**src/rtl/uart_pkg.sv**
```systemverilog
// Shared definitions for the UART receiver path: FSM state encoding and
// the oversampling clock divisor helper.
package uart_pkg;

   typedef enum logic [2:0] {
      IDLE   = 3'd0,
      START  = 3'd1,
      DATA   = 3'd2,
      PARITY = 3'd3,
      STOP   = 3'd4
   } uart_rx_state_t;

   // Truncating divide, clamped so very fast baud settings still tick every clock.
   function automatic int baud_div(input int clk_hz, input int baud, input int os);
      int d;
      d = clk_hz / (baud * os);
      return (d < 1) ? 1 : d;
   endfunction

endpackage

```
**src/rtl/uart_baud_tick.sv**
```systemverilog
// Oversampling tick generator: one-cycle tick every DIV clocks, re-phased by
// clear. Shared by the UART receiver and transmitter.
module uart_baud_tick #(
   parameter int DIV = 1
) (
   input  logic clk,
   input  logic arst,
   input  logic clear,
   output logic tick
);

   localparam int            CW   = (DIV > 1) ? $clog2(DIV) : 1;
   localparam logic [CW-1:0] LAST = CW'(DIV - 1);

   logic [CW-1:0] cnt;

   always_ff @(posedge clk or posedge arst) begin
      if (arst)
         cnt <= '0;
      else if (clear || cnt == LAST)
         cnt <= '0;
      else
         cnt <= cnt + 1'b1;
   end

   assign tick = (cnt == LAST);

endmodule

```
**src/rtl/uart_byte_receiver.sv**
```systemverilog
// Oversampling 8N1 UART receiver producing one-cycle byte strobes.
// Define UART_RX_PARITY_EN to expect one even-parity bit after the data bits.
module uart_byte_receiver
   import uart_pkg::*;
#(
   parameter int CLK_FREQ_HZ = 100_000_000,
   parameter int BAUD_RATE   = 115_200,
   parameter int OVERSAMPLE  = 16,
   parameter int DATA_BITS   = 8
) (
   input  logic                 clk,
   input  logic                 arst,
   input  logic                 rx,
   output logic [DATA_BITS-1:0] data_out,
   output logic                 rx_done,
   output logic                 frame_err,
   output logic                 parity_err,
   output logic                 busy
);

   localparam int DIV    = baud_div(CLK_FREQ_HZ, BAUD_RATE, OVERSAMPLE);
   localparam int SAMP_W = $clog2(OVERSAMPLE);
   localparam int BIT_W  = (DATA_BITS > 1) ? $clog2(DATA_BITS) : 1;

   localparam logic [SAMP_W-1:0] SAMP_MID  = SAMP_W'(OVERSAMPLE / 2 - 1);
   localparam logic [SAMP_W-1:0] SAMP_LAST = SAMP_W'(OVERSAMPLE - 1);
   localparam logic [BIT_W-1:0]  BIT_LAST  = BIT_W'(DATA_BITS - 1);

`ifdef UART_RX_PARITY_EN
   localparam uart_rx_state_t AFTER_DATA = PARITY;
`else
   localparam uart_rx_state_t AFTER_DATA = STOP;
`endif

   logic                 rx_meta, rx_sync, rx_prev;
   logic                 start_edge;
   logic                 tick;
   logic                 tick_clear;
   uart_rx_state_t       state;
   logic [SAMP_W-1:0]    samp_cnt;
   logic [BIT_W-1:0]     bit_cnt;
   logic [DATA_BITS-1:0] shift_reg;
   logic                 parity_ok;

   // Synchroniser flops reset high so a released reset never looks like a start edge.
   always_ff @(posedge clk or posedge arst) begin
      if (arst) begin
         rx_meta <= 1'b1;
         rx_sync <= 1'b1;
         rx_prev <= 1'b1;
      end else begin
         rx_meta <= rx;
         rx_sync <= rx_meta;
         rx_prev <= rx_sync;
      end
   end

   assign start_edge = rx_prev & ~rx_sync;
   assign tick_clear = (state == IDLE) && start_edge;

   uart_baud_tick #(.DIV(DIV)) u_tick (
      .clk   (clk),
      .arst  (arst),
      .clear (tick_clear),
      .tick  (tick)
   );

`ifdef UART_RX_PARITY_EN
   logic parity_bit;
   logic par_err_q;

   always_ff @(posedge clk or posedge arst) begin
      if (arst)
         parity_bit <= 1'b0;
      else if (state == PARITY && tick && samp_cnt == SAMP_LAST)
         parity_bit <= rx_sync;
   end

   assign parity_ok  = (parity_bit == ^shift_reg);
   assign parity_err = par_err_q;
`else
   assign parity_ok  = 1'b1;
   assign parity_err = 1'b0;
`endif

   always_ff @(posedge clk or posedge arst) begin
      if (arst) begin
         state     <= IDLE;
         samp_cnt  <= '0;
         bit_cnt   <= '0;
         shift_reg <= '0;
         data_out  <= '0;
         rx_done   <= 1'b0;
         frame_err <= 1'b0;
         busy      <= 1'b0;
`ifdef UART_RX_PARITY_EN
         par_err_q <= 1'b0;
`endif
      end else begin
         // NOTE: pulses default low here and are only raised by the branch that
         // fires; non-blocking updates keep every register reading pre-edge values.
         rx_done   <= 1'b0;
         frame_err <= 1'b0;
`ifdef UART_RX_PARITY_EN
         par_err_q <= 1'b0;
`endif
         case (state)
            IDLE: begin
               if (start_edge) begin
                  samp_cnt <= '0;
                  bit_cnt  <= '0;
                  state    <= START;
                  busy     <= 1'b1;
               end
            end
            START: begin
               if (tick) begin
                  if (samp_cnt == SAMP_MID) begin
                     samp_cnt <= '0;
                     if (!rx_sync) begin
                        state <= DATA;
                     end else begin
                        state <= IDLE;
                        busy  <= 1'b0;
                     end
                  end else begin
                     samp_cnt <= samp_cnt + 1'b1;
                  end
               end
            end
            DATA: begin
               if (tick) begin
                  if (samp_cnt == SAMP_LAST) begin
                     samp_cnt  <= '0;
                     shift_reg <= {rx_sync, shift_reg[DATA_BITS-1:1]};
                     bit_cnt   <= bit_cnt + 1'b1;
                     if (bit_cnt == BIT_LAST)
                        state <= AFTER_DATA;
                  end else begin
                     samp_cnt <= samp_cnt + 1'b1;
                  end
               end
            end
`ifdef UART_RX_PARITY_EN
            PARITY: begin
               if (tick) begin
                  if (samp_cnt == SAMP_LAST) begin
                     samp_cnt <= '0;
                     state    <= STOP;
                  end else begin
                     samp_cnt <= samp_cnt + 1'b1;
                  end
               end
            end
`endif
            STOP: begin
               if (tick) begin
                  if (samp_cnt == SAMP_LAST) begin
                     samp_cnt  <= '0;
                     state     <= IDLE;
                     busy      <= 1'b0;
                     frame_err <= ~rx_sync;
`ifdef UART_RX_PARITY_EN
                     par_err_q <= ~parity_ok;
`endif
                     if (rx_sync && parity_ok) begin
                        data_out <= shift_reg;
                        rx_done  <= 1'b1;
                     end
                  end else begin
                     samp_cnt <= samp_cnt + 1'b1;
                  end
               end
            end
            default: begin
               state <= IDLE;
               busy  <= 1'b0;
            end
         endcase
      end
   end

endmodule

```
**config.mk**
```make
export PLATFORM = asap7
export DESIGN_NAME = uart_byte_receiver
export DESIGN_NICKNAME = d
export VERILOG_FILES = /design/src/rtl/uart_pkg.sv /design/src/rtl/uart_baud_tick.sv /design/src/rtl/uart_byte_receiver.sv
export SDC_FILE = /design/constraint.sdc
export NUM_CORES = 1
export LEC_CHECK = 0
export ABC_CLOCK_PERIOD_IN_PS = 280
export BUFFER_PORTS_ARGS = -buffer_cell BUFx2_ASAP7_75t_R
export CAP_MARGIN = 20
export CORE_MARGIN = 3
export CORE_UTILIZATION = 60
export CORNER = BC
export CTS_BUF_LIST = BUFx16f_ASAP7_75t_R
export CTS_CLUSTER_DIAMETER = 20
export DETAILED_ROUTE_END_ITERATION = 6
export HOLD_SLACK_MARGIN = 2.0
export PLACE_DENSITY = 0.8
export SLEW_MARGIN = 0
export SYNTH_ARGS = -nofsm -noshare
export SYNTH_HDL_FRONTEND = slang
export SYNTH_SLANG_ARGS = --single-unit
export TNS_END_PERCENT = 50
```
**constraint.sdc**
```tcl
# times in ps, capacitances in fF
create_clock -name clk -period 280 [get_ports clk]
set_clock_uncertainty 5 [all_clocks]
set_input_delay 56 -clock clk [delete_from_list [all_inputs] [get_ports clk]]
set_output_delay 56 -clock clk [all_outputs]
set_load 1 [all_outputs]
```
**asap7_excerpts/config.mk**
```make
# From asap7/config.mk (excerpt)
# The design's config.mk overrides what is set with ?=.
export DONT_USE_CELLS          = *x1p*_ASAP7* *xp*_ASAP7*
export DONT_USE_CELLS          += SDF* ICG*
export IO_PLACER_H             ?= M4
export IO_PLACER_V             ?= M5
export MIN_ROUTING_LAYER       ?= M2
export MIN_CLK_ROUTING_LAYER   ?= M4
export MAX_ROUTING_LAYER       ?= M7
```
**asap7_excerpts/tech.lef**
```lef
# From asap7/lef/asap7_tech_1x_201209.lef (excerpt)
LAYER M1
  TYPE ROUTING ;
  DIRECTION VERTICAL ;
  PITCH 0.036 ;
  WIDTH 0.018 ;
END M1
LAYER M2
  TYPE ROUTING ;
  DIRECTION HORIZONTAL ;
  WIDTH 0.018 ;
  PITCH 0.045 0.036 ;
END M2
LAYER M3
  TYPE ROUTING ;
  DIRECTION VERTICAL ;
  PITCH 0.036 ;
  WIDTH 0.018 ;
END M3
LAYER M4
  TYPE ROUTING ;
  DIRECTION HORIZONTAL ;
  PITCH 0.048 ;
  WIDTH 0.024 ;
END M4
LAYER M5
  TYPE ROUTING ;
  DIRECTION VERTICAL ;
  PITCH 0.048 ;
  WIDTH 0.024 ;
END M5
LAYER M6
  TYPE ROUTING ;
  DIRECTION HORIZONTAL ;
  PITCH 0.064 ;
  WIDTH 0.032 ;
END M6
LAYER M7
  TYPE ROUTING ;
  DIRECTION VERTICAL ;
  PITCH 0.064 ;
  WIDTH 0.032 ;
  TYPE ROUTING ;
  DIRECTION VERTICAL ;
END M7
# From asap7/lef/asap7sc7p5t_28_R_1x_220121a.lef (excerpt)
SITE asap7sc7p5t
  CLASS CORE ;
  SIZE 0.054 BY 0.270 ;
END asap7sc7p5t
```
**asap7_excerpts/setRC.tcl**
```tcl
# From asap7/setRC.tcl (excerpt)
# Resistance in kohm and capacitance in fF, per um of wire. Final timing uses extracted values instead.
set_layer_rc -layer M2 -resistance 4.62311E-02 -capacitance 1.84542E-01
set_layer_rc -layer M3 -resistance 3.63251E-02 -capacitance 1.53955E-01
set_layer_rc -layer M4 -resistance 2.03083E-02 -capacitance 1.89434E-01
set_layer_rc -layer M5 -resistance 1.93005E-02 -capacitance 1.71593E-01
set_layer_rc -layer M6 -resistance 1.18619E-02 -capacitance 1.76146E-01
set_layer_rc -layer M7 -resistance 1.25311E-02 -capacitance 1.47030E-01
set_wire_rc -signal -resistance 3.23151E-02 -capacitance 1.73323E-01
set_wire_rc -clock -resistance 5.13971E-02 -capacitance 1.44549E-01
```
**asap7_excerpts/cells.lib**
```liberty
/* Excerpt of the cell library that the flow read, with its values unchanged. It holds, for a
   selection of cell families, the type with the most instances after synthesis of run 1. It also
   covers part of the worst setup path after synthesis of run 1. Some of that path's arcs have their
   delay table, with only the index points near the path's slews and loads. Of an arc's conditions,
   only those that set its delay on the path are kept. Further tables are examples, with their first
   few index points only. Units and nominal conditions, the same in each file, are given once. Other
   cells, attributes and tables are omitted. */
/* asap7/lib/NLDM/asap7sc7p5t_AO_RVT_FF_nldm_211120.lib.gz */
library (asap7sc7p5t_AO_RVT_FF_nldm_211120) {
  delay_model : table_lookup;
  capacitive_load_unit (1,ff);
  leakage_power_unit : "1pW";
  time_unit : "1ps";
  voltage_unit : "1V";
  input_threshold_pct_fall : 50;
  input_threshold_pct_rise : 50;
  nom_temperature : 0;
  nom_voltage : 0.77;
  output_threshold_pct_fall : 50;
  output_threshold_pct_rise : 50;
  slew_lower_threshold_pct_fall : 10;
  slew_lower_threshold_pct_rise : 10;
  slew_upper_threshold_pct_fall : 90;
  slew_upper_threshold_pct_rise : 90;
  operating_conditions (PVT_0P77V_0C) {
    process : 1;
    temperature : 0;
    voltage : 0.77;
  }
  power_lut_template (power_template_7x7_x1) {
    variable_1 : input_transition_time;
    variable_2 : total_output_net_capacitance;
  }
  cell (AOI21x1_ASAP7_75t_R) {
    area : 0.11664;
    leakage_power () {
      value : 80.7926;
    }
    pin (Y) {
      direction : output;
      function : "(!A1 * !B) + (!A2 * !B)";
      internal_power () {
        related_pin : "B";
        when : "(!A1 * !A2)";
        rise_power (power_template_7x7_x1) {
          index_1 ("5, 10, 20");
          index_2 ("0.36, 0.72");
          values ( \
            "0.3248, 0.329582", \
            "0.319334, 0.321987", \
            "0.323579, 0.324528" \
          );
        }
      }
    }
    pin (A1) {
      direction : input;
      capacitance : 1.23979;
    }
    pin (A2) {
      direction : input;
      capacitance : 1.08977;
    }
    pin (B) {
      direction : input;
      capacitance : 1.24162;
    }
  }
}
/* asap7/lib/NLDM/asap7sc7p5t_INVBUF_RVT_FF_nldm_220122.lib.gz */
library (asap7sc7p5t_INVBUF_RVT_FF_nldm_211120) {
  lu_table_template (delay_template_7x7_x1) {
    variable_1 : input_net_transition;
    variable_2 : total_output_net_capacitance;
  }
  cell (BUFx6f_ASAP7_75t_R) {
    area : 0.1458;
    pin (Y) {
      direction : output;
      function : "A";
      timing () {
        related_pin : "A";
        timing_sense : positive_unate;
        timing_type : combinational;
        cell_fall (delay_template_7x7_x1) {
          index_1 ("5, 10, 20");
          index_2 ("2.88, 5.76, 11.52");
          values ( \
            "11.6621, 13.293, 16.0337", \
            "13.3651, 14.9841, 17.745", \
            "16.4406, 18.0847, 20.795" \
          );
        }
      }
    }
    pin (A) {
      direction : input;
      capacitance : 1.33316;
    }
  }
  cell (INVx1_ASAP7_75t_R) {
    area : 0.04374;
    leakage_power () {
      value : 32.6162;
    }
    pin (Y) {
      direction : output;
      function : "!A";
    }
    pin (A) {
      direction : input;
      capacitance : 0.683716;
    }
  }
}
/* asap7/lib/NLDM/asap7sc7p5t_OA_RVT_FF_nldm_211120.lib.gz */
library (asap7sc7p5t_OA_RVT_FF_nldm_211120) {
  lu_table_template (delay_template_7x7_x1) {
    variable_1 : input_net_transition;
    variable_2 : total_output_net_capacitance;
  }
  cell (OA21x2_ASAP7_75t_R) {
    area : 0.10206;
    pin (Y) {
      direction : output;
      function : "(A1 * B) + (A2 * B)";
      timing () {
        related_pin : "B";
        timing_sense : positive_unate;
        timing_type : combinational;
        when : "(A1 * !A2)";
        cell_rise (delay_template_7x7_x1) {
          index_1 ("10, 20, 40");
          index_2 ("1.44, 2.88");
          values ( \
            "17.1387, 19.688", \
            "18.9316, 21.4773", \
            "21.713, 24.3251" \
          );
        }
      }
    }
    pin (A1) {
      direction : input;
      capacitance : 0.618357;
    }
    pin (A2) {
      direction : input;
      capacitance : 0.64849;
    }
    pin (B) {
      direction : input;
      capacitance : 0.636321;
    }
  }
}
/* asap7/lib/NLDM/asap7sc7p5t_SIMPLE_RVT_FF_nldm_211120.lib.gz */
library (asap7sc7p5t_SIMPLE_RVT_FF_nldm_250407) {
  lu_table_template (delay_template_7x7) {
    variable_1 : input_net_transition;
    variable_2 : total_output_net_capacitance;
  }
  cell (AND2x2_ASAP7_75t_R) {
    area : 0.08748;
    cell_leakage_power : 91.3895;
    leakage_power () {
      value : 91.3895;
    }
    pin (Y) {
      direction : output;
      function : "(A * B)";
    }
    pin (A) {
      direction : input;
      capacitance : 0.565527;
    }
    pin (B) {
      direction : input;
      capacitance : 0.577011;
    }
  }
  cell (NAND2x1_ASAP7_75t_R) {
    area : 0.08748;
    cell_leakage_power : 73.0228;
    leakage_power () {
      value : 73.0228;
    }
    pin (Y) {
      direction : output;
      function : "(!A) + (!B)";
      timing () {
        related_pin : "B";
        timing_sense : negative_unate;
        timing_type : combinational;
        cell_rise (delay_template_7x7) {
          index_1 ("10, 20, 40");
          index_2 ("0.72, 1.44");
          values ( \
            "7.80387, 9.91639", \
            "10.0462, 12.84", \
            "13.3297, 16.99" \
          );
        }
      }
    }
    pin (A) {
      direction : input;
      capacitance : 1.07898;
    }
    pin (B) {
      direction : input;
      capacitance : 1.08055;
    }
  }
  cell (OR4x1_ASAP7_75t_R) {
    area : 0.10206;
    pin (Y) {
      direction : output;
      function : "(A) + (B) + (C) + (D)";
      timing () {
        related_pin : "B";
        timing_sense : positive_unate;
        timing_type : combinational;
        cell_fall (delay_template_7x7) {
          index_1 ("20, 40");
          index_2 ("0.72, 1.44, 2.88, 5.76");
          values ( \
            "26.8262, 29.6945, 34.3977, 42.3257", \
            "30.6761, 33.656, 38.4304, 46.4657" \
          );
        }
      }
      timing () {
        related_pin : "D";
        timing_sense : positive_unate;
        timing_type : combinational;
        cell_fall (delay_template_7x7) {
          index_1 ("5, 10, 20, 40");
          index_2 ("0.72, 1.44, 2.88");
          values ( \
            "25.4774, 28.3551, 33.0621", \
            "26.2724, 29.148, 33.85", \
            "27.7786, 30.6621, 35.3639", \
            "30.1552, 33.0999, 37.8695" \
          );
        }
      }
    }
    pin (A) {
      direction : input;
      capacitance : 0.65693;
    }
    pin (B) {
      direction : input;
      capacitance : 0.613645;
    }
    pin (C) {
      direction : input;
      capacitance : 0.612334;
    }
    pin (D) {
      direction : input;
      capacitance : 0.630443;
    }
  }
}
/* asap7/lib/NLDM/asap7sc7p5t_SEQ_RVT_FF_nldm_220123.lib */
library (asap7sc7p5t_SEQ_RVT_FF_nldm_220123) {
  lu_table_template (delay_template_7x7) {
    variable_1 : input_net_transition;
    variable_2 : total_output_net_capacitance;
  }
  power_lut_template (passive_power_template_7x1) {
    variable_1 : input_transition_time;
  }
  cell (DFFASRHQNx1_ASAP7_75t_R) {
    area : 0.37908;
    leakage_power () {
      value : 190.671;
    }
    pin (QN) {
      direction : output;
      function : "IQN";
      timing () {
        related_pin : "CLK";
        timing_sense : non_unate;
        timing_type : rising_edge;
        cell_fall (delay_template_7x7) {
          index_1 ("5, 10");
          index_2 ("2.88, 5.76, 11.52");
          values ( \
            "46.7566, 56.3899, 71.9257", \
            "48.2945, 57.9249, 73.4601" \
          );
        }
      }
    }
    pin (CLK) {
      direction : input;
      capacitance : 0.503152;
      internal_power () {
        when : "(!D * !RESETN * !SETN * !QN)";
        rise_power (passive_power_template_7x1) {
          index_1 ("5, 10, 20");
          values ( \
            "0.3345, 0.32966, 0.324972" \
          );
        }
      }
    }
    pin (D) {
      direction : input;
      capacitance : 0.623429;
    }
    pin (RESETN) {
      direction : input;
      capacitance : 0.802909;
    }
    pin (SETN) {
      direction : input;
      capacitance : 1.16446;
    }
    ff (IQN,IQNN) {
      clear : "!SETN";
      clocked_on : "CLK";
      next_state : "!D";
      preset : "!RESETN";
    }
  }
}
```
== Cells and area after synthesis of run 1, for the excerpt's cell types ==
{| class="wikitable"
|+ Cells by type
! cell !! number !! total area (sq um)
|-
| DFFASRHQNx1 || 38 || 14.405
|-
| INVx1 || 25 || 1.094
|-
| AOI21x1 || 14 || 1.633
|-
| NAND2x1 || 12 || 1.050
|-
| AND2x2 || 11 || 0.962
|-
| OA21x2 || 10 || 1.021
|-
| OR4x1 || 4 || 0.408
|-
| BUFx6f || 1 || 0.146
|-
| other types (22) || 77 || 7.654
|-
| total || 192 || 28.373
|}

== Slew, load and delay along the worst setup path after synthesis of run 1 ==
Ideal clock, no wire load.

* Path kind: reg-to-reg
* Launch clock arrival: 0.0 ps

{| class="wikitable"
|+ Arc by arc
! cell !! timing arc !! edges !! input slew (ps) !! load capacitance (fF) !! arc delay (ps) !! arrival at the output (ps)
|-
| DFFASRHQNx1 || CLK to QN || rise to fall || 0.0 || 4.14 || 49.4 || 49.4
|-
| OR4x1 || B to Y || fall to fall || 32.8 || 2.81 || 36.7 || 86.2
|-
| OR4x1 || C to Y || fall to fall || 20.7 || 1.90 || 32.1 || 118.3
|-
| OR4x1 || D to Y || fall to fall || 16.2 || 1.33 || 29.6 || 148.0
|-
| BUFx6f || A to Y || fall to fall || 13.1 || 9.34 || 17.7 || 165.6
|-
| NAND2x1 || B to Y || fall to rise || 11.4 || 0.64 || 7.9 || 173.5
|-
| OA21x2 || B to Y || rise to rise || 12.5 || 0.62 || 16.1 || 189.6
|}

* Arrival time: 189.6 ps
* Data required time: 260.4 ps
* Path slack: 70.7 ps

==> results of run 1 <==
==> where the power goes <==
part / switching [mW] / internal (mW)
registers: 0.0437 / 0.188
logic: 0.109 / 0.117
clock network: 0.0826 / 0.166
==> final cells by class <==
| cell class | count | area (µm²) | share of cell area |
|---|---|---|---|
| sequential | 38 | 14.41 | 0.4270 |
| multi-input combinational | 116 | 11.87 | 0.3518 |
| tie | 39 | 1.706 | 0.05056 |
| clock buffer | 5 | 1.604 | 0.04754 |
| timing repair buffer | 18 | 1.443 | 0.04278 |
| tap | 48 | 1.400 | 0.04149 |
| inverter | 26 | 1.152 | 0.03414 |
| clock inverter | 3 | 0.1604 | 0.004754 |
==> worst max-delay path: stages, from the launching register on <==
cell and delay (ps):
DFFASRHQNx1 53, OR4x1 38, OR4x1 34, OR4x1 54
AND2x4 26, AOI21x1 9
==> cells in the mapped netlist (2+ instances only) <==
| cell | instances |
|---|---|
| BUFx2 | 7 |
| OR5x1 | 3 |
| OR4x1 | 4 |
| OR3x1 | 8 |
| XOR2x2 | 2 |
| AND2x2 | 11 |
| OA211x2 | 2 |
| INVx1 | 25 |
| NAND2x1 | 12 |
| AOI21x1 | 14 |
| AO21x1 | 12 |
| OR2x2 | 3 |
| AND2x4 | 7 |
| OA21x2 | 10 |
| AND4x1 | 3 |
| OAI21x1 | 5 |
| NOR2x1 | 5 |
| DFFASRHQNx1 | 38 |
| AND3x1 | 10 |
==> worst max-delay path by stage <==
stage | start | to | slack, ps | cells past startpoint
finish | u_tick.cnt[0] | data_out[3] | 41 | 5
global placement | u_tick.cnt[0] | data_out[2] | 49 | 5
global route | u_tick.cnt[0] | data_out[3] | 36 | 5
CTS | u_tick.cnt[0] | data_out[3] | 44 | 5
detailed placement | u_tick.cnt[0] | data_out[3] | 46 | 5
floorplan | u_tick.cnt[0] | data_out[1] | 71 | 6
==> cells by family (layout without fill, tap and decap cells) <==
group | count (synthesis) | count (layout) | share of synthesized area
other cells | 2 | 39 | 0.003083
buf+inv | 36 | 52 | 0.07091
xor+xnor | 3 | 3 | 0.01696
simple gates | 68 | 68 | 0.2343
compound gates | 45 | 45 | 0.1670
flops | 38 | 38 | 0.5077
==> metal layers <==
metal,wire length (µm),global-route usage,vias up
M7,0,0,-
M6,0,0,0
M5,6,0.005867,0
M4,43,0.01490,8
M3,246,0.07019,94
M2,181,0.08166,1018
M1,-,-,696
==> per-stage QoR <==
step | total power [mW] | setup slack (ps) | area, µm²
4_1_cts | 0.7057 | 43.67 | 33.74
2_1_floorplan | 0.4328 | 70.73 | 29.99
6_report | 0.7054 | 41.45 | 33.74
5_1_grt | 0.7259 | 35.67 | 33.74
3_5_place_dp | 0.4576 | 46.40 | 31.97
3_3_place_gp | 0.4527 | 49.36 | 31.97
==> flow_metrics.py, run 1 <==
metrics = {
    "route": {
        "firstDrtPassIters": 2,
        "wirelength_um": 479,
        "remaining_drc_errors": 0,
        "drtAntennaViolNets": 0,
        "first_iter_violations": 35,
        "route.vias.total": 1816,
        "via_per_inst": 6.198,
        "wl_per_cell_um": 1.635,
    },
    "cts": {
        "clkSlewWorstSetupHoldPaths_ps": 8,
        "htree_levels": 2,
        "cts_sinks": 38,
        "clockBufferDepth": 2,
        "cts_buffers": 5,
        "holdBufCountCts": 0,
        "cts_setup_buffers": 0,
        "clockRootBuffer": "BUFx16f",
        "ctsResizeCount": 0,
        "clk_latency_ps": 31,
        "cts_tree": "built",
    },
    "logic_synthesis": {
        "async_flop_share": 1.000,
        "avgSynthCellArea_um2": 0.1478,
        "synth_cell_types": 30,
        "synth_ff_type": "DFFASRHQNx1",
        "yosysTopAreaCell": "DFFASRHQNx1",
        "ys_seq_area_frac": 0.5077,
        "synthCells": 192,
        "yosys_warnings": 1,
        "synth_area_leaders": "DFFASRHQNx1 (51%), AOI21x1 (5.8%), INVx1 (3.9%), AO21x1 (3.7%), NAND2x1 (3.7%)",
        "synth_top_area_share": 0.5077,
        "ys_ff_latch": 38,
        "netlist_area_um2": 28.37,
    },
    "global_routing": {
        "first_global_vias": 1643,
        "grt_pass1_wl_um": 787,
        "grt_start_max_net_pins": 23,
        "grt_overflow": 0,
        "grt_usage": 0.03570,
    },
    "floorplanning": {
        "core_um2": 44.09,
        "die_h_um": 12.88,
        "fp.dieW_um": 12.88,
        "ioPinCount": 15,
        "start_util": 0.6435,
        "die_area_um2": 165.8,
        "num_rows": 24,
    },
    "timing": {
        "fmax_mhz": 4192,
        "slew_headroom": 0.5358,
        "period_share": 0.8520,
        "setup_viol_count_final": 0,
        "fin_crit_ps": 238.6,
        "rsz0062_at_grt": "no",
        "tightest_slew_ps": 148.5,
        "slew_viol_final": 0,
        "hold_viol": 0,
        "timing.hold.ws_ps": 18.68,
        "tns_ps": 0,
    },
    "setup_path": {
        "r2r-end": "data_out[3]",
        "worst_setup_path_start_kind": "flop",
        "worstReg2RegStart": "u_tick.cnt[0]",
        "worstPathMaxFanout": 9,
        "worstPathArrival_ps": 250,
        "r2r_cells": 5,
        "required_ps": 291,
        "crit_type": "reg -> reg",
        "r2r_slack_ps": 41,
        "end_kind": "flop",
    },
    "hold_path": {
        "hold_depth": 1,
        "holdPathEnd": "rx_meta",
        "holdCritPathClass": "in -> reg",
        "worstHoldStart": "rx",
    },
    "cells_and_area": {
        "nets": 247,
        "drive_above_1_share": 0.2531,
        "stdcell_count": 293,
        "utilization": 0.7652,
        "fillCellCount": 205,
        "antenna_cells": 0,
        "layout_common_cells": "DFFASRHQNx1 (38), TIEHIx1 (38), INVx1 (27)",
        "area_growth_pct": 18.91,
    },
    "placement": {
        "place.gp.congestion": 0.5095,
        "dp_hpwl_um": 363.5,
        "dp_cells": 285,
        "port-buffer-count": 13,
    },
    "power": {
        "p_leak_nw": 17.18,
        "ir_drop_mv": 5.876,
        "p_per_area_nw_per_um2": 20910,
    },
    "run_status": {
        "status": "completed",
    },
    "flow_run": {
        "cap_violations": 0,
    },
}
Note: power is estimated with default switching activity, not from simulation.
==> inputs of run 2 (changes only) <==
--- a/config.mk
+++ b/config.mk
@@ -9,13 +9,13 @@
 export BUFFER_PORTS_ARGS = -buffer_cell BUFx2_ASAP7_75t_R
 export CAP_MARGIN = 20
 export CORE_MARGIN = 3
-export CORE_UTILIZATION = 60
+export CORE_UTILIZATION = 35
 export CORNER = BC
 export CTS_BUF_LIST = BUFx16f_ASAP7_75t_R
 export CTS_CLUSTER_DIAMETER = 20
 export DETAILED_ROUTE_END_ITERATION = 6
 export HOLD_SLACK_MARGIN = 2.0
-export PLACE_DENSITY = 0.8
+export PLACE_DENSITY = 0.52
 export SLEW_MARGIN = 0
 export SYNTH_ARGS = -nofsm -noshare
 export SYNTH_HDL_FRONTEND = slang
==> run 2 against run 1 <==
  * Combinational power grew 2%
  * First-iteration DRC count shrank 80%
  * Die area increased by 36%
  * Register-to-register slack about the same
  * Non-clock buffer count up 1
  * Via count decreased by 3.1%
  * Wire length increased by 1.0%
  * Power rose by 0.75%
  * Global-route usage decreased by 0.86 points
  * Sequential power is 3% lower
  * Largest power group unchanged
==> flow_metrics.py, run 2 (synthesis gave the netlist of run 1 again) <==
metrics = {
    "power": {
        "seqPwrFrac": 0.316,
        "p_leak_nw": 17.23,
        "ir_drop_mv": 5.647,
        "p_per_area_nw_per_um2": 20730,
        "combinationalPowerShare": 0.325,
        "p_total_mw": 0.7107,
        "p_clk_frac": 0.359,
        "p_switching_mw": 0.2396,
        "p_int_mw": 0.4711,
        "switching_share": 0.3372,
    },
    "timing": {
        "period_share": 0.8481,
        "fmax_mhz": 4211,
        "fin_crit_ps": 237.5,
        "tightest_slew_ps": 98.78,
        "hold_viol": 0,
        "slew_viol_final": 0,
        "tns_ps": 0,
        "rsz0062_at_grt": "no",
        "setup_viol_count_final": 0,
        "layout_setup_ws_ps": 42.53,
        "slew_headroom": 0.6913,
    },
    "global_routing": {
        "grt_usage": 0.02707,
        "grt_pass1_wl_um": 803,
        "first_global_vias": 1608,
        "grt_start_max_net_pins": 25,
        "grt_overflow": 0,
    },
    "setup_path": {
        "max_stage_delay_ps": 55,
        "worstPathMaxFanout": 9,
        "required_ps": 291,
        "crit_family": "simple AND/OR/NAND/NOR gates",
        "cp-startpoint": "u_tick.cnt[0]",
        "crit_type": "reg -> reg",
        "path_buf_inv": 0,
        "worst_setup_path_start_kind": "flop",
        "cp_slowest_cell": "OR4x1",
        "worstReg2RegStart": "u_tick.cnt[0]",
        "end_kind": "flop",
        "worstPathArrival_ps": 249,
        "worstPathCellList": "OR4x1 > OR4x1 > OR4x1 > AND2x4 > AOI21x1",
        "critPathMostFrequentCell": "OR4x1",
    },
    "run_status": {
        "status": "completed",
    },
    "route": {
        "remaining_drc_errors": 0,
        "wl_per_cell_um": 1.561,
        "route.vias.total": 1759,
        "first_iter_violations": 7,
        "drtAntennaViolNets": 0,
        "via_per_inst": 5.674,
        "wirelength_um": 484,
        "firstDrtPassIters": 3,
    },
    "cts": {
        "clkSlewWorstSetupHoldPaths_ps": 9,
        "cts_tree": "built",
        "cts_buffers": 5,
        "htree_levels": 2,
        "holdBufCountCts": 0,
        "clk_latency_ps": 32,
        "cts_sinks": 38,
        "clockBufferDepth": 2,
        "cts_setup_buffers": 0,
        "clockRootBuffer": "BUFx16f",
        "ctsResizeCount": 0,
    },
    "placement": {
        "dp_hpwl_um": 360.9,
        "post_dp_cell_area_um2": 32.47,
        "port-buffer-count": 13,
        "post-place-ws_ps": 43.70,
        "place.gp.congestion": 0.5113,
    },
    "floorplanning": {
        "fp.dieW_um": 15.00,
        "start_util": 0.3663,
        "core_um2": 77.45,
        "num_rows": 32,
        "die_area_um2": 225.1,
        "ioPinCount": 15,
        "die_h_um": 15.00,
    },
    "cells_and_area": {
        "antenna_cells": 0,
        "drive_above_1_share": 0.2642,
        "layout_common_cells": "DFFASRHQNx1 (38), TIEHIx1 (38), INVx1 (25)",
        "post-route-cell-area_um2": 34.28,
        "area_growth_pct": 20.81,
        "nets": 248,
    },
    "hold_path": {
        "worstHoldStart": "rx",
        "holdCritPathClass": "in -> reg",
    },
    "flow_run": {
        "cap_violations": 0,
    },
}
==> run 2: changes by cell type in the layout (fill, tap and decap cells not counted) <==
cell | previous run | this run
INVx4 | 0 | 1
BUFx3 | 4 | 6
INVx1 | 27 | 25
INVx2 | 1 | 3
BUFx6f | 1 | 0
INVx3 | 1 | 0
==> run 2: metal layers <==
layer	track usage	wire (µm)	share of wire	vias up
M7	0	0	0	-
M2	0.06200	207	0.43	996
M1	-	-	-	698
M3	0.05158	239	0.49	54
M5	0.005779	6	0.012	0
M4	0.01207	30	0.062	11
M6	0	0	0	0
==> run 2: area by class of cell <==
class	instances	area, µm²
multi-input cells	116	11.87
clock inverters	3	0.2041
repair buffers	19	1.473
well taps	64	1.866
clock buffers	5	1.604
tie cells	39	1.706
inverters	26	1.152
flip-flops and latches	38	14.41
fillers	409	43.17
==> run 2: power by group through the flow <==
stage               combinational (mW)  sequential (mW)  clock (mW)
finish                           0.231            0.224       0.255
global route                     0.245            0.227       0.265
CTS                              0.232            0.225       0.258
detailed placement               0.232            0.227           0
global placement                 0.233            0.227           0
floorplan                        0.208            0.224           0
==> run 2: path summary, 6_finish.rpt <==
check	slack, ps	cells after the start	end
max	43	5	data_out[0]
min	18	1	rx_meta
max reg2reg	43	5	data_out[0]
min reg2reg	27	1	rx_sync
max in group asynchronous	162	3	u_tick.cnt[3]
min in group asynchronous	40	2	busy
==> run 2: stage by stage <==
stage	utilization	hold WS (ps)	cells
final	0.4426	18.35	310
after floorplan	-	25.83	229
after global routing	0.4426	16.68	310
after CTS	0.4426	17.26	310
after global placement	0.4192	27.68	302
after detailed placement	0.4192	27.25	302
==> inputs of run 3 (changes only) <==
--- a/config.mk
+++ b/config.mk
@@ -5,7 +5,7 @@
 export SDC_FILE = /design/constraint.sdc
 export NUM_CORES = 1
 export LEC_CHECK = 0
-export ABC_CLOCK_PERIOD_IN_PS = 280
+export ABC_CLOCK_PERIOD_IN_PS = 220
 export BUFFER_PORTS_ARGS = -buffer_cell BUFx2_ASAP7_75t_R
 export CAP_MARGIN = 20
 export CORE_MARGIN = 3
==> constraint.sdc (replaced) <==
# times in ps, capacitances in fF
create_clock -name clk -period 220 [get_ports clk]
set_clock_uncertainty 5 [all_clocks]
set_input_delay 44 -clock clk [delete_from_list [all_inputs] [get_ports clk]]
set_output_delay 44 -clock clk [all_outputs]
set_load 1 [all_outputs]
==> run 3 against run 2 <==
  * Worst hold slack got worse by 12 ps
  * Utilization rose by 1.4 points
  * Critical path depth rose by 1
  * Sequential power rose by 23%
  * Non-clock buffer count increased by 13
  * Highest routed layer unchanged
  * Flip-flop and latch count unchanged
  * Largest power group is now combinational logic
  * Cell area increased by 3.1%
  * Clock power is 23% higher
==> flow_metrics.py, run 3 (synthesis gave the netlist of run 1 again) <==
metrics = {
    "route": {
        "remaining_drc_errors": 0,
        "firstDrtPassIters": 3,
        "wl_per_cell_um": 1.531,
        "drtAntennaViolNets": 0,
        "route.vias.total": 1801,
        "wl_m4_um": 28,
        "wl_m2_um": 214,
        "wirelength_um": 493,
        "via_per_inst": 5.593,
        "first_iter_violations": 41,
        "dr_wl_m3_um": 242,
    },
    "power": {
        "seqPwrFrac": 0.295,
        "p_leak_nw": 18.43,
        "p_total_mw": 0.9372,
        "combinationalPowerShare": 0.370,
        "ir_drop_mv": 4.869,
        "p_per_area_nw_per_um2": 26530,
        "p_clk_frac": 0.335,
        "p_switching_mw": 0.3063,
        "switching_share": 0.3268,
        "p_int_mw": 0.6309,
    },
    "cts": {
        "clockRootBuffer": "BUFx16f",
        "ctsResizeCount": 0,
        "clockBufferDepth": 2,
        "cts_setup_buffers": 0,
        "cts_buffers": 5,
        "clk_latency_ps": 32,
        "cts_sinks": 38,
        "holdBufCountCts": 0,
        "cts_tree": "built",
        "htree_levels": 2,
        "clkSlewWorstSetupHoldPaths_ps": 8,
    },
    "setup_path": {
        "worstPathCellList": "OR4x1 > OR4x1 > OR4x1 > BUFx3 > NAND2x1 > OA21x2",
        "path_buf_inv": 1,
        "cp_slowest_cell": "DFFASRHQNx1",
        "cp-startpoint": "u_tick.cnt[5]",
        "worstPathArrival_ps": 222,
        "worst_setup_path_start_kind": "flop",
        "r2r-end": "data_out[1]",
        "cp_num_cells": 6,
        "required_ps": 232,
        "worstReg2RegStart": "u_tick.cnt[5]",
        "crit_type": "reg -> reg",
        "r2r_cells": 6,
        "r2r_slack_ps": 10,
        "crit_family": "simple AND/OR/NAND/NOR gates",
        "critPathMostFrequentCell": "OR4x1",
        "worstPathMaxFanout": 9,
        "end_kind": "flop",
        "endpoint": "data_out[1]",
        "max_stage_delay_ps": 44,
    },
    "global_routing": {
        "grt_start_max_net_pins": 22,
        "grt_pass1_wl_um": 813,
        "grt_usage": 0.02751,
        "first_global_vias": 1665,
        "grt_overflow": 0,
    },
    "timing": {
        "fin_crit_ps": 210.2,
        "fmax_mhz": 4758,
        "slew_headroom": 0.8122,
        "tightest_slew_ps": 60.08,
        "slew_viol_final": 0,
        "period_share": 0.9554,
        "tns_ps": 0,
        "setup_viol_count_final": 0,
        "rsz0062_at_grt": "no",
        "hold_viol": 0,
    },
    "floorplanning": {
        "fp.dieW_um": 15.00,
        "start_util": 0.3663,
        "num_rows": 32,
        "die_h_um": 15.00,
        "die_area_um2": 225.1,
        "core_um2": 77.45,
        "ioPinCount": 15,
    },
    "cells_and_area": {
        "area_growth_pct": 24.51,
        "utilization": 0.4561,
        "antenna_cells": 0,
        "nets": 261,
        "drive_above_1_share": 0.2984,
        "layout_common_cells": "DFFASRHQNx1 (38), TIEHIx1 (38), INVx1 (25)",
        "post-route-cell-area_um2": 35.33,
        "stdcell_count": 322,
    },
    "placement": {
        "port-buffer-count": 13,
        "dp_hpwl_um": 375.4,
        "place.gp.congestion": 0.5239,
        "post_dp_cell_area_um2": 33.61,
        "dp_cells": 315,
    },
    "flow_run": {
        "cap_violations": 0,
    },
    "hold_path": {
        "holdCritPathClass": "in -> reg",
        "hold_depth": 1,
    },
    "run_status": {
        "status": "completed",
    },
}
==> run 3: changes by cell type in the layout (fill, tap and decap cells not counted), sizes merged <==
cell	before	now
INV	29	28
BUF	24	37
==> run 3: metal layers <==
layer  track usage  vias to the layer above  share of wire
M3         0.05342                       57           0.49
M5        0.006305                        0          0.016
M6               0                        0              0
M2         0.06185                     1009           0.43
M1               -                      723              -
M7               0                        -              0
M4         0.01190                       12          0.057
==> run 3: how the worst min path moves through the flow <==
| stage | endpoint | from |
|---|---|---|
| finish | rx_meta | rx |
| global route | rx_meta | rx |
| CTS | rx_meta | rx |
| detailed placement | rx_sync | rx_meta |
| global placement | rx_sync | rx_meta |
| floorplan | rx_sync | rx_meta |
==> run 3: power groups by stage <==
stage                     logic (mW)  registers [mW]  clock network (mW)
final                          0.347           0.276               0.314
after global routing           0.364           0.279               0.327
after CTS                      0.348           0.277               0.319
after detailed placement       0.347           0.280                   0
after global placement         0.348           0.280                   0
after floorplan                0.265           0.286                   0
==> run 3: layout make-up <==
cell class                      count  area [µm²]
Timing Repair Buffer               32       2.610
Clock inverter                      2      0.1166
Multi-Input combinational cell    116       11.87
Inverter                           26       1.152
Tie cell                           39       1.706
Fill cell                         426       42.12
Clock buffer                        5       1.604
Tap cell                           64       1.866
Sequential cell                    38       14.41
==> run 3: per-stage QoR <==
step	setup WS (ps)	hold WS, ps
2_1_floorplan	10.73	25.83
3_3_place_gp	11.39	27.54
3_5_place_dp	11.67	27.92
4_1_cts	9.788	5.215
5_1_grt	2.816	5.182
6_report	9.814	6.592
